[config.mk]
export PLATFORM = asap7
export DESIGN_NAME = traffic_intersection_ctrl
export DESIGN_NICKNAME = d
export VERILOG_FILES = /design/src/rtl/traffic_pkg.sv /design/src/rtl/traffic_intersection_ctrl_phase_timer.sv /design/src/rtl/traffic_intersection_ctrl.sv
export SDC_FILE = /design/constraint.sdc
export NUM_CORES = 1
export LEC_CHECK = 0
export BUFFER_PORTS_ARGS = -buffer_cell BUFx4_ASAP7_75t_R
export CORE_MARGIN = 1
export CORE_UTILIZATION = 54
export CORNER = TC
export CTS_BUF_LIST = BUFx4_ASAP7_75t_R
export CTS_CLUSTER_SIZE = 12
export DETAILED_ROUTE_END_ITERATION = 8
export GPL_TIMING_DRIVEN = 0
export PLACE_DENSITY = 0.86
export SYNTH_ARGS = -nofsm -noshare
export SYNTH_HDL_FRONTEND = slang
export SYNTH_SLANG_ARGS = --single-unit
[constraint.sdc]
# times in ps, capacitances in fF
create_clock -name clk -period 490 [get_ports clk]
set_clock_uncertainty 20 [all_clocks]
set_input_delay 147 -clock clk [delete_from_list [all_inputs] [get_ports clk]]
set_output_delay 147 -clock clk [all_outputs]
set_load 10 [all_outputs]
[src/rtl/traffic_pkg.sv]
// Shared types and sizing helper for the intersection controller.
// The optional walk preemption is enabled by defining TRAFFIC_WALK_PREEMPT_EN.
package traffic_pkg;

  typedef enum logic [1:0] {
    LIGHT_RED    = 2'd0,
    LIGHT_GREEN  = 2'd1,
    LIGHT_YELLOW = 2'd2
  } light_e;

  typedef enum logic [1:0] {
    PH_ALL_RED = 2'd0,
    PH_GREEN   = 2'd1,
    PH_YELLOW  = 2'd2,
    PH_WALK    = 2'd3
  } phase_e;

  // Counter must hold (longest duration - 1); one spare bit keeps the math unsigned-safe.
  function automatic int timer_width(input int green_t, input int yellow_t,
                                     input int allred_t, input int walk_t);
    int longest;
    longest = green_t;
    if (yellow_t > longest) longest = yellow_t;
    if (allred_t > longest) longest = allred_t;
    if (walk_t > longest) longest = walk_t;
    return $clog2(longest) + 1;
  endfunction

endpackage

[src/rtl/traffic_intersection_ctrl_phase_timer.sv]
// Loadable down-counter that times each phase of the intersection controller.
// Part of traffic_intersection_ctrl (optional feature macro: TRAFFIC_WALK_PREEMPT_EN).
module phase_timer #(
  parameter int               WIDTH     = 4,
  parameter logic [WIDTH-1:0] RESET_VAL = '0
) (
  input  logic             clk,
  input  logic             rst_ni,
  input  logic             load,
  input  logic [WIDTH-1:0] load_val,
  output logic [WIDTH-1:0] count,
  output logic             zero
);

  always_ff @(posedge clk or negedge rst_ni) begin
    if (!rst_ni) begin
      count <= RESET_VAL;
    end else if (load) begin
      count <= load_val;
    end else if (count != '0) begin
      count <= count - WIDTH'(1);
    end
  end

  assign zero = (count == '0);

endmodule

[src/rtl/traffic_intersection_ctrl.sv]
// Round-robin intersection controller with latched pedestrian requests served in an all-red WALK.
// Define TRAFFIC_WALK_PREEMPT_EN to let a pending request truncate GREEN once MIN_GREEN has elapsed.
module traffic_intersection_ctrl
  import traffic_pkg::*;
#(
  parameter int NUM_DIR     = 2,
  parameter int GREEN_TIME  = 8,
  parameter int YELLOW_TIME = 2,
  parameter int ALLRED_TIME = 1,
  parameter int WALK_TIME   = 4,
  parameter int MIN_GREEN   = 3
) (
  input  logic                       clk,
  input  logic                       rst_ni,
  input  logic                       walk_i,
  output logic [2*NUM_DIR-1:0]       signal_o,
  output logic                       walk_o,
  output logic                       walk_pending_o,
  output logic [$clog2(NUM_DIR)-1:0] active_dir_o,
  output logic [1:0]                 phase_o
);

  localparam int DW = $clog2(NUM_DIR);
  localparam int TW = timer_width(GREEN_TIME, YELLOW_TIME, ALLRED_TIME, WALK_TIME);

  localparam logic [DW-1:0] LAST_DIR = DW'(NUM_DIR - 1);
  localparam logic [TW-1:0] GREEN_LD  = TW'(GREEN_TIME - 1);
  localparam logic [TW-1:0] YELLOW_LD = TW'(YELLOW_TIME - 1);
  localparam logic [TW-1:0] ALLRED_LD = TW'(ALLRED_TIME - 1);
  localparam logic [TW-1:0] WALK_LD   = TW'(WALK_TIME - 1);

  phase_e               state, next_state;
  logic [DW-1:0]        next_dir, green_dir;
  logic                 first_green, next_first;
  logic                 next_pending;
  logic                 load;
  logic [TW-1:0]        load_val, timer_count;
  logic                 timer_zero;
  logic                 preempt;
  logic [2*NUM_DIR-1:0] next_signal;

  phase_timer #(
    .WIDTH    (TW),
    .RESET_VAL(ALLRED_LD)
  ) u_timer (
    .clk     (clk),
    .rst_ni  (rst_ni),
    .load    (load),
    .load_val(load_val),
    .count   (timer_count),
    .zero    (timer_zero)
  );

`ifdef TRAFFIC_WALK_PREEMPT_EN
  // Timer value at which MIN_GREEN cycles of green have been shown (counting the current one).
  localparam logic [TW-1:0] PREEMPT_AT = TW'(GREEN_TIME - MIN_GREEN);
  assign preempt = walk_pending_o && (timer_count <= PREEMPT_AT);
`else
  assign preempt = 1'b0;
`endif

  assign green_dir = (first_green || active_dir_o == LAST_DIR) ? '0 : active_dir_o + DW'(1);
  assign phase_o   = state;

  always_comb begin
    next_state   = state;
    next_dir     = active_dir_o;
    next_first   = first_green;
    load         = 1'b0;
    load_val     = '0;
    next_pending = walk_pending_o | (walk_i && state != PH_WALK);
    case (state)
      PH_GREEN: begin
        if (timer_zero || preempt) begin
          next_state = PH_YELLOW;
          load       = 1'b1;
          load_val   = YELLOW_LD;
        end
      end
      PH_YELLOW: begin
        if (timer_zero) begin
          next_state = PH_ALL_RED;
          load       = 1'b1;
          load_val   = ALLRED_LD;
        end
      end
      PH_ALL_RED: begin
        if (timer_zero) begin
          load = 1'b1;
          if (walk_pending_o || walk_i) begin
            // Entering WALK serves the request; a same-cycle walk_i is absorbed too.
            next_state   = PH_WALK;
            load_val     = WALK_LD;
            next_pending = 1'b0;
          end else begin
            next_state = PH_GREEN;
            next_dir   = green_dir;
            next_first = 1'b0;
            load_val   = GREEN_LD;
          end
        end
      end
      PH_WALK: begin
        if (timer_zero) begin
          next_state = PH_GREEN;
          next_dir   = green_dir;
          next_first = 1'b0;
          load       = 1'b1;
          load_val   = GREEN_LD;
        end
      end
      default: begin
        next_state = PH_ALL_RED;
        load       = 1'b1;
        load_val   = ALLRED_LD;
      end
    endcase
  end

  // Lamps are decoded from the next state so the registered outputs line up with the phase.
  always_comb begin
    next_signal = '0;
    for (int d = 0; d < NUM_DIR; d++) begin
      if (DW'(d) == next_dir) begin
        if (next_state == PH_GREEN) begin
          next_signal[2*d +: 2] = LIGHT_GREEN;
        end else if (next_state == PH_YELLOW) begin
          next_signal[2*d +: 2] = LIGHT_YELLOW;
        end
      end
    end
  end

  always_ff @(posedge clk or negedge rst_ni) begin
    if (!rst_ni) begin
      state          <= PH_ALL_RED;
      active_dir_o   <= '0;
      first_green    <= 1'b1;
      walk_pending_o <= 1'b0;
      signal_o       <= '0;
      walk_o         <= 1'b0;
    end else begin
      state          <= next_state;
      active_dir_o   <= next_dir;
      first_green    <= next_first;
      walk_pending_o <= next_pending;
      signal_o       <= next_signal;
      walk_o         <= (next_state == PH_WALK);
    end
  end

endmodule

# == Word level (Yosys, flattened, before mapping) ==
# Index checks and enable logic that the tools add are counted.
# totals
wordCells,61
input_bits,3
regBits,14
output_inout_bits,9
# op_classes
n_eq_ne,10
muxes,31
reduce_logical,10
add_sub_neg,2
bitwise,1
# ops
operator,count
$mux 2,9
$pmux 4 s4,1
$mux 1,13
$mux 3,3
$eq 2x2->1 const B,4
$mux 4,2
$ne 2x2->1 const B,4
$pmux 2 s4,1
$eq 2x1->1 const B,2
$logic_not 4->1,1
$pmux 1 s2,2
$reduce_and 4->1,1
$reduce_bool 2->1,2
$reduce_bool 4->1,1
$reduce_or 4->1,1
$sub 4x1->4 const B,1
$logic_not 2->1,1
$logic_or 1x1->1,2
$add 1x1->1 const B,1
$logic_and 1x1->1,1
$or 1x1->1,1

# == Depth between registers and ports, before layout ==
# Gate-level depths: netlist of run 1.
# depth
ltp_word,8
depth_mapped,5
depth_no_buf,4

# == By module ==
# From an unflattened synthesis of run 1, not the netlist that was laid out.
# unflattened
hier_cells,79
hier_area_um2,11.372
# modules_own_cells
mod,area_each_um2,cells_each,instances
traffic_intersection_ctrl,8.106,55,1
phase_timer,3.266,24,1

# == Least setup slack after synthesis of run 1 ==
# Ideal clock, no wire load.
# synth_timing
path_type,register to output
startpoint,register active_dir_o
endpoint,output port active_dir_o
setup_slack_ps,188.6
path_stages_with_launch,2
t_arrival_ps,134.4
cell_sequence,DFFASRHQNx1 > INVx1
# synth_rtl
item,line_no,rtl
start: declaration,traffic_intersection_ctrl.sv:19,"output logic [$clog2(NUM_DIR)-1:0] active_dir_o,"
start signal: assignment,traffic_intersection_ctrl.sv:144,active_dir_o <= next_dir;
# No word-level cell between the ends.

# == Worst setup path in the final report of run 1 ==
# layout_timing
startpoint,register active_dir_o
endpoint,output port active_dir_o
# No word-level cell between the ends.

==> results.py, run 1 <==
metrics = {
    "die": {
        "initial_core_util_pct": 58.82,
        "dieArea_um2": 40.17,
        "coreArea_um2": 17.28,
        "io_pins": 12,
        "die_height_um": 6.338,
        "die_w_um": 6.338,
        "rows": 15,
    },
    "route": {
        "wl_m4_um": 12,
        "num_vias": 702,
        "wl_per_cell_um": 1.242,
        "drc_errors": 0,
        "drt_iter0_markers": 0,
        "final_antenna_net_count": 0,
        "wl_m2_um": 61,
        "wirelength_um": 159,
        "wl_m3_um": 78,
        "viasPerCell": 5.484,
        "dr.pass1.iters": 1,
        "highest_layer": "M5",
    },
    "worst_setup_path": {
        "startpoint_type": "flop",
        "worstPathRequired_ps": 323,
        "cp_max_fo": 5,
        "critPathArrivalTime_ps": 201,
        "critical_path_class": "reg -> out",
        "crit_path_end_kind": "primary output",
    },
    "timing": {
        "setup_viol": 0,
        "finalHoldViolCount": 0,
        "worst_slew_pin_slew_ps": 58.23,
        "fmax_mhz": 2720,
        "drv_slew": 0,
        "fin_crit_sh_pct": 75.02,
        "rsz0062_at_grt": "no",
        "tns_ps": 0,
        "finalWorstPathRequiredPeriod_ps": 367.6,
        "relSlewSlack_pct": 81.80,
    },
    "synthesis": {
        "yosysTopAreaCell": "DFFASRHQNx1",
        "synthDistinctLibCells": 22,
        "yosysSeqAreaShare_pct": 52.22,
        "synthCells": 70,
        "syn_area_um2": 10.16,
        "avgSynthCellArea_um2": 0.1452,
        "synthTopCellsByArea": "DFFASRHQNx1, INVx1, OA21x2, AND2x2, NOR2x1",
        "synth_top_area_share_pct": 52.22,
        "synth_warnings": 1,
        "synth-seq-cells": 14,
    },
    "pwr": {
        "vdd_drop_max_uv": 4560,
        "pwr_density_cell_nw_per_um2": 15070,
        "leakagePower_nw": 8.953,
        "power_w": 0.0001973,
    },
    "grt": {
        "grt_overflow_total": 0,
        "gr-usage-all-layers_pct": 5.195,
        "grt_pass1_vias": 644,
        "grt_max_degree": 15,
        "grt_pass1_wl_um": 262,
    },
    "layout": {
        "area_growth_pct": 28.84,
        "nets": 102,
        "antenna_cells": 0,
        "layout_common_cells": "INVx1, DFFASRHQNx1, TIEHIx1, BUFx4, OA21x2",
        "drive_gt1_share_pct": 35.71,
        "fill_cells": 86,
    },
    "clock_network": {
        "cts.repair.resized": 0,
        "cts_setup_buffers": 0,
        "clkSinkCount": 14,
        "clk_path_buf_depth": 2,
        "clkSlewWorstSetupHoldPaths_ps": 18,
        "clk_latency_ps": 49,
        "cts_tree": "done",
        "cts_hold_buffers": 0,
        "cts_root_buf": "BUFx4",
        "cts_buffers": 3,
        "htreeDepth": 1,
    },
    "status": {
        "status": "finished, final reports clean",
    },
    "flow_run": {
        "cap_viol_max_count": 0,
    },
    "placed_design": {
        "gp_congestion": 0.4853,
        "dp_hpwl_um": 120.6,
        "io_buffers": 11,
    },
    "worst_hold_path": {
        "min_path_type": "reg -> reg",
    },
}
[sequential cells by signal, indices dropped and copies added (netlist names)]
register	flops
signal_o	4
u_timer.count	4
phase_o	2
active_dir_o	1
first_green	1
walk_o	1
walk_pending_o	1
[routing by layer]
| metal | vias up | GRT usage [%] |
|---|---|---|
| M5 | 0 | 3.161 |
| M1 | 266 | - |
| M6 | 0 | 0 |
| M3 | 38 | 10.01 |
| M4 | 9 | 1.753 |
| M2 | 389 | 10.72 |
| M7 | - | 0 |
[cell type report]
cell class | instances | area [um^2] | area share, %
Sequential cell | 14 | 5.307 | 40.53
Multi-Input combinational cell | 39 | 3.937 | 30.07
Timing Repair Buffer | 11 | 1.123 | 8.575
Tap cell | 30 | 0.8748 | 6.682
Inverter | 14 | 0.6124 | 4.677
Tie cell | 14 | 0.6124 | 4.677
Clock buffer | 3 | 0.3062 | 2.339
Buffer | 2 | 0.2624 | 2.004
Clock inverter | 1 | 0.05832 | 0.4454
[critical path, cell delays in order, from the launching register on]
cell and delay (ps):
DFFASRHQNx1 76, INVx1 31, BUFx4 43
[cell usage after synthesis (all sizes together)]
cell	instances
OR2	1
AO21	3
OAI21	2
AND3	2
BUF	2
DFFASRHQN	14
NOR2	5
TIEHI	1
XNOR2	1
AND2	5
AOI22	1
INV	14
AO32	2
AND4	3
XOR2	1
OA211	1
OR3	2
OA21	6
NAND2	4
[kinds of logic after synthesis]
kind of cell / count (synthesis) / share of synthesized area (%)
AO/OA/AOI/OAI: 15 / 15.93
XOR/XNOR: 2 / 3.156
buffers and inverters: 16 / 8.608
flip-flops: 14 / 52.22
other: 1 / 0.4304
AND/OR/NAND/NOR: 22 / 19.66
[metrics by stage]
stage                     hold slack [ps]  instances  setup WS, ps  cell area [um^2]  utilization [%]
after CTS                           44.34        128         122.7             13.09            75.78
after detailed placement            44.23        124         161.9             12.73            73.67
final                               44.52        128         122.4             13.09            75.78
after global routing                46.48        128         115.5             13.09            75.78
after floorplan                     41.15         83         188.6             10.73                -
after global placement              43.87        124         163.3             12.73            73.67
[where the power goes]
group	internal (W)	switching, W
Combinational	0.0000488	0.0000695
Sequential	0.0000462	0.0000102
Clock	0.0000116	0.0000111
[path summary, 6_finish.rpt]
check | to | slack, ps | cells after the start | start
setup / recovery | active_dir_o | 122 | 2 | active_dir_o
hold / removal | first_green | 45 | 1 | first_green
setup reg to reg | signal_o[2] | 252 | 4 | u_timer.count[0]
hold reg to reg | first_green | 45 | 1 | first_green
max in group asynchronous | first_green | 344 | 1 | rst_ni
min in group asynchronous | active_dir_o | 77 | 1 | rst_ni
No activity file was read; power rests on OpenSTA's default activity.
==> run 2: changes to the inputs <==
--- a/config.mk
+++ b/config.mk
@@ -5,15 +5,16 @@
 export SDC_FILE = /design/constraint.sdc
 export NUM_CORES = 1
 export LEC_CHECK = 0
+export ABC_AREA = 1
 export BUFFER_PORTS_ARGS = -buffer_cell BUFx4_ASAP7_75t_R
 export CORE_MARGIN = 1
-export CORE_UTILIZATION = 54
+export CORE_UTILIZATION = 53
 export CORNER = TC
 export CTS_BUF_LIST = BUFx4_ASAP7_75t_R
 export CTS_CLUSTER_SIZE = 12
 export DETAILED_ROUTE_END_ITERATION = 8
 export GPL_TIMING_DRIVEN = 0
-export PLACE_DENSITY = 0.86
+export PLACE_DENSITY = 0.87
 export SYNTH_ARGS = -nofsm -noshare
 export SYNTH_HDL_FRONTEND = slang
 export SYNTH_SLANG_ARGS = --single-unit
==> constraint.sdc (replaced) <==
# times in ps, capacitances in fF
create_clock -name clk -period 303 [get_ports clk]
set_clock_uncertainty 20 [all_clocks]
set_input_delay 90.9 -clock clk [delete_from_list [all_inputs] [get_ports clk]]
set_output_delay 90.9 -clock clk [all_outputs]
set_load 10 [all_outputs]
==> run 2 against run 1 <==
Worst hold slack got worse by 24 ps; largest power group unchanged; first-iteration DRC count up 4; count of clock-buffer cells in the layout unchanged; setup slack got worse by 120 ps; sequential share of layout area decreased by 3.8 points; non-clock buffer count unchanged; final cell count grew 7.0%; synthesized cell count increased by 8.6%; combinational power up 120%; critical path type unchanged; area after synthesis rose by 12%; highest routed layer unchanged; sequential power is 78% higher; final area increased by 10%.
==> results.py, run 2 <==
metrics = {
    "worst_setup_path": {
        "worstPathRequired_ps": 192,
        "crit_path_end": "phase_o[1]",
        "path_buf_inv": 3,
        "ff2ff_setup_slack_ps": 33,
        "critPathLaunch": "phase_o[1]",
        "startpoint_type": "flop",
        "worstPathCellList": "BUFx4f -> INVx1 -> BUFx4f",
        "crit_path_end_kind": "primary output",
        "crit_top_cell": "BUFx4f",
        "worstSetupPathDepth": 3,
        "reg2regPathDepth": 7,
        "max_stage_delay_ps": 59,
        "timing.rr.start": "u_timer.count[0]",
        "worstReg2RegEnd": "signal_o[1]",
        "critical_path_class": "reg -> out",
        "cp_max_fo": 6,
        "critPathSlowestCell": "DFFASRHQNx1",
        "crit_family": "buffers and inverters",
        "critPathArrivalTime_ps": 186,
    },
    "placed_design": {
        "gp_congestion": 0.4702,
        "dp_hpwl_um": 139,
        "io_buffers": 11,
    },
    "grt": {
        "grt_pass1_wl_um": 294,
        "grt_pass1_vias": 684,
        "gr-usage-all-layers_pct": 5.549,
        "grt_max_degree": 15,
        "grt_overflow_total": 0,
    },
    "layout": {
        "area_growth_pct": 27.18,
        "finish.utilization_pct": 72.94,
        "nets": 109,
        "drive_gt1_share_pct": 33.33,
        "layout_common_cells": "DFFASRHQNx1, TIEHIx1, INVx1, BUFx4, NOR2x1",
        "antenna_cells": 0,
    },
    "route": {
        "wl_per_cell_um": 1.241,
        "dr.pass1.iters": 2,
        "drt_iter0_markers": 4,
        "num_vias": 712,
        "wirelength_um": 170,
        "viasPerCell": 5.197,
        "drc_errors": 0,
        "final_antenna_net_count": 0,
    },
    "synthesis": {
        "synth_warnings": 1,
        "synthArstFlopShare_pct": 100.0,
        "synth-seq-cells": 14,
        "synthDistinctLibCells": 19,
        "yosysSeqAreaShare_pct": 46.67,
        "synthTopCellsByArea": "DFFASRHQNx1, OAI21x1, NAND2x2, NOR2x1, NOR2x2",
        "synth_common_cells": "DFFASRHQNx1, INVx1, NOR2x1",
        "synthCells": 76,
        "syn_area_um2": 11.37,
        "ys.flop_type": "DFFASRHQNx1",
        "yosysTopAreaCell": "DFFASRHQNx1",
        "yosysMostFrequentCell": "DFFASRHQNx1",
        "synth_top_area_share_pct": 46.67,
        "avgSynthCellArea_um2": 0.1496,
    },
    "die": {
        "die_w_um": 6.632,
        "io_pins": 12,
        "rows": 16,
        "initial_core_util_pct": 57.35,
        "coreArea_um2": 19.83,
        "die_height_um": 6.632,
        "dieArea_um2": 43.98,
    },
    "timing": {
        "finalHoldViolCount": 0,
        "holdWs_ps": 20.88,
        "finalWorstPathRequiredPeriod_ps": 297.2,
        "drv_slew": 0,
        "worst_slew_pin_slew_ps": 55.65,
        "setup_viol": 0,
        "relSlewSlack_pct": 82.61,
        "fin_crit_sh_pct": 98.08,
        "rsz0062_at_grt": "no",
        "tns_ps": 0,
        "fmax_mhz": 3365,
    },
    "clock_network": {
        "clk_path_buf_depth": 2,
        "cts_hold_buffers": 0,
        "cts_root_buf": "BUFx4",
        "cts_tree": "done",
        "clk_latency_ps": 50,
        "clkSinkCount": 14,
        "clkSlewWorstSetupHoldPaths_ps": 19,
        "htreeDepth": 1,
        "cts_buffers": 3,
    },
    "pwr": {
        "power_w": 0.0003934,
        "pwr_density_cell_nw_per_um2": 27200,
        "leakagePower_nw": 9.221,
        "vdd_drop_max_uv": 8562,
    },
    "flow_run": {
        "cap_viol_max_count": 0,
    },
    "status": {
        "status": "finished, final reports clean",
    },
    "worst_hold_path": {
        "min_path_type": "in -> async",
    },
}
==> run 2: cell count changes after synthesis, moves of 3 or more <==
cell     change
NOR2x2       +4
AOI21x1      +3
NAND2x2      +5
NOR2x1       +3
OAI21x1      +5
OA21x2       -5
==> run 2: worst min-delay path by stage <==
stage                     cells after the start          end  slack (ps)   startpoint
final                                         1   phase_o[0]          21       rst_ni
after global routing                          1   phase_o[0]          20       rst_ni
after CTS                                     1   phase_o[0]          22       rst_ni
after detailed placement                      1  first_green          40  first_green
after global placement                        1  first_green          39  first_green
after floorplan                               1  first_green          36  first_green
==> run 2: kinds of logic after synthesis <==
group | share of synthesized area, %
xor+xnor | 2.821
compound gates | 16.92
simple gates | 25.13
other cells | 0.3846
buf+inv | 8.077
flops | 46.67
==> run 2: cell type report <==
cell class / count / area (um^2)
Buffer: 1 / 0.1166
Multi-Input combinational cell: 44 / 5.103
Tap cell: 32 / 0.9331
Tie cell: 14 / 0.6124
Sequential cell: 14 / 5.307
Inverter: 16 / 0.8019
Clock inverter: 1 / 0.05832
Clock buffer: 3 / 0.3062
Timing Repair Buffer: 12 / 1.225
Fill cell: 99 / 5.365
==> run 2: repair_timing <==
action,CTS,global route
endpoints found under the setup margin,2,0
gates resized for setup,1,0
setup buffers,1,0
==> run 2: report_power, final <==
group	switching, W	total, W	internal, W
sequential	0.0000187	0.000100	0.0000812
combinational	0.000168	0.000257	0.0000888
clock	0.0000181	0.0000368	0.0000187
==> run 2: through the flow <==
stage / instance area (um^2) / std cells / worst slack, ps
after floorplan: 11.94 / 89 / 35.00
after global placement: 14.00 / 132 / 42.51
after detailed placement: 14.00 / 132 / 37.81
after CTS: 14.46 / 137 / 5.230
after global routing: 14.46 / 137 / 0.8026
final: 14.46 / 137 / 5.831
==> run 2: routing by layer <==
metal	up-vias	track usage [%]	wire length, um
M1	274	-	-
M6	0	0	0
M4	12	2.059	13
M3	32	11.98	92
M2	394	10.40	57
M7	-	0	0
M5	0	2.711	6
==> run 3: changes to the inputs <==
--- a/config.mk
+++ b/config.mk
@@ -15,6 +15,7 @@
 export DETAILED_ROUTE_END_ITERATION = 8
 export GPL_TIMING_DRIVEN = 0
 export PLACE_DENSITY = 0.87
+export SETUP_SLACK_MARGIN = 15.0
 export SYNTH_ARGS = -nofsm -noshare
 export SYNTH_HDL_FRONTEND = slang
 export SYNTH_SLANG_ARGS = --single-unit
==> run 3 against run 2 <==
Maximum frequency rose by 5.3%; flip-flop and latch count did not move; first-iteration DRC count fell by 100%; count of clock-buffer cells in the layout did not move; clock power barely moved; critical path depth fell by 1; die area did not move; register-to-register slack barely moved; worst hold slack got worse by 0.15 ps; non-clock buffer count rose by 2; largest cell class unchanged; largest power group unchanged.
==> results.py, run 3 (synthesis results as in run 2) <==
metrics = {
    "route": {
        "wl_m4_um": 12,
        "drc_errors": 0,
        "dr.pass1.iters": 1,
        "viasPerCell": 5.295,
        "drt_iter0_markers": 0,
        "wl_per_cell_um": 1.230,
        "wirelength_um": 171,
        "wl_m3_um": 90,
        "num_vias": 736,
        "final_antenna_net_count": 0,
        "wl_m2_um": 60,
    },
    "grt": {
        "grtUsagem2_pct": 10.49,
        "grt.busiest_layer": "M3",
        "gr-usage-all-layers_pct": 5.566,
        "m4_usage_pct": 2.059,
        "grt_pass1_wl_um": 294,
        "grt_pass1_vias": 691,
        "grt_max_degree": 15,
        "grt_overflow_total": 0,
        "grt_use_m3_pct": 11.98,
    },
    "timing": {
        "worst_slew_pin_slew_ps": 56.91,
        "holdWs_ps": 20.72,
        "setup_viol": 0,
        "tns_ps": 0,
        "fin_crit_sh_pct": 93.14,
        "rsz0062_at_grt": "no",
        "relSlewSlack_pct": 82.22,
        "finalWorstPathRequiredPeriod_ps": 282.2,
        "drv_slew": 0,
        "fmax_mhz": 3544,
        "finalHoldViolCount": 0,
    },
    "clock_network": {
        "clkSinkCount": 14,
        "cts_root_buf": "BUFx4",
        "cts_buffers": 3,
        "htreeDepth": 1,
        "cts_tree": "done",
        "clk_latency_ps": 50,
        "clkSlewWorstSetupHoldPaths_ps": 19,
        "clk_path_buf_depth": 2,
    },
    "placed_design": {
        "gp_congestion": 0.4702,
        "io_buffers": 11,
        "dp_hpwl_um": 139,
        "place_area_um2": 14.00,
    },
    "layout": {
        "antenna_cells": 0,
        "finish.instance_area_um2": 14.77,
        "drive_gt1_share_pct": 37.38,
        "layout_common_cells": "DFFASRHQNx1, TIEHIx1, BUFx4",
        "finish.utilization_pct": 74.49,
        "area_growth_pct": 29.88,
        "nets": 111,
    },
    "worst_setup_path": {
        "worstPathRequired_ps": 192,
        "critPathArrivalTime_ps": 171,
        "startpoint_type": "flop",
        "crit_family": "flip-flops",
        "worstPathCellList": "INVx2 -> BUFx4f",
        "critPathSlowestCell": "DFFASRHQNx1",
        "crit_path_end_kind": "primary output",
        "critical_path_class": "reg -> out",
        "timing.rr.start": "u_timer.count[0]",
        "max_stage_delay_ps": 73,
        "path_buf_inv": 2,
        "ff2ff_setup_slack_ps": 32,
        "worstReg2RegEnd": "signal_o[1]",
        "worstSetupPathDepth": 2,
        "reg2regPathDepth": 7,
        "cp_max_fo": 3,
    },
    "flow_run": {
        "cap_viol_max_count": 0,
    },
    "die": {
        "rows": 16,
        "initial_core_util_pct": 57.35,
        "io_pins": 12,
        "dieArea_um2": 43.98,
        "die_w_um": 6.632,
        "die_height_um": 6.632,
        "coreArea_um2": 19.83,
    },
    "pwr": {
        "power_w": 0.0004047,
        "leakagePower_nw": 9.738,
        "vdd_drop_max_uv": 8446,
        "pwr_density_cell_nw_per_um2": 27400,
    },
    "status": {
        "status": "finished, final reports clean",
    },
    "worst_hold_path": {
        "min_path_type": "in -> async",
    },
}
==> run 3: cell types whose count changed in the layout (fill, tap and decap cells not counted), sizes merged <==
cell | before | now
BUF | 16 | 18
==> run 3: area by class of cell <==
cell class                      count  area [um^2]
Sequential cell                    14        5.307
Multi-Input combinational cell     44        5.103
Fill cell                          96        5.059
Timing Repair Buffer               14        1.458
Tap cell                           32       0.9331
Inverter                           16       0.8456
Tie cell                           14       0.6124
Clock buffer                        3       0.3062
Buffer                              1       0.1458
Clock inverter                      1      0.05832
==> run 3: per-layer routing <==
metal	share of wire [%]	vias up
M7	0	-
M6	0	0
M5	4.1	0
M4	7.0	12
M3	53	40
M2	35	406
M1	-	278
==> run 3: report_power, final <==
part	total, W	switching, W	internal [W]
Sequential	0.0000997	0.0000185	0.0000812
Clock	0.0000367	0.0000180	0.0000187
Combinational	0.000268	0.000171	0.0000968
Total	0.000405	0.000208	0.000197
==> run 3: timing repair <==
action / CTS / global route
setup buffers: 2 / 1
cloned: 0 / 0
resized for setup: 5 / 3
endpoints found under the setup margin: 4 / 2
hold buffers: 0 / 0
==> run 3: how the worst max path moves through the flow <==
stage | start | end | slack, ps
after global placement | u_timer.count[0] | signal_o[3] | 43
final | active_dir_o | active_dir_o | 21
after detailed placement | u_timer.count[0] | signal_o[3] | 38
after floorplan | walk_pending_o | active_dir_o | 35
after global routing | walk_pending_o | walk_pending_o | 16
after CTS | phase_o[0] | phase_o[0] | 14
==> run 3: per-stage QoR <==
stage	instances	worst slack, ps
6_report	139	20.80
5_1_grt	139	16.01
4_1_cts	138	13.57
3_5_place_dp	132	37.81
3_3_place_gp	132	42.51
2_1_floorplan	89	35.00
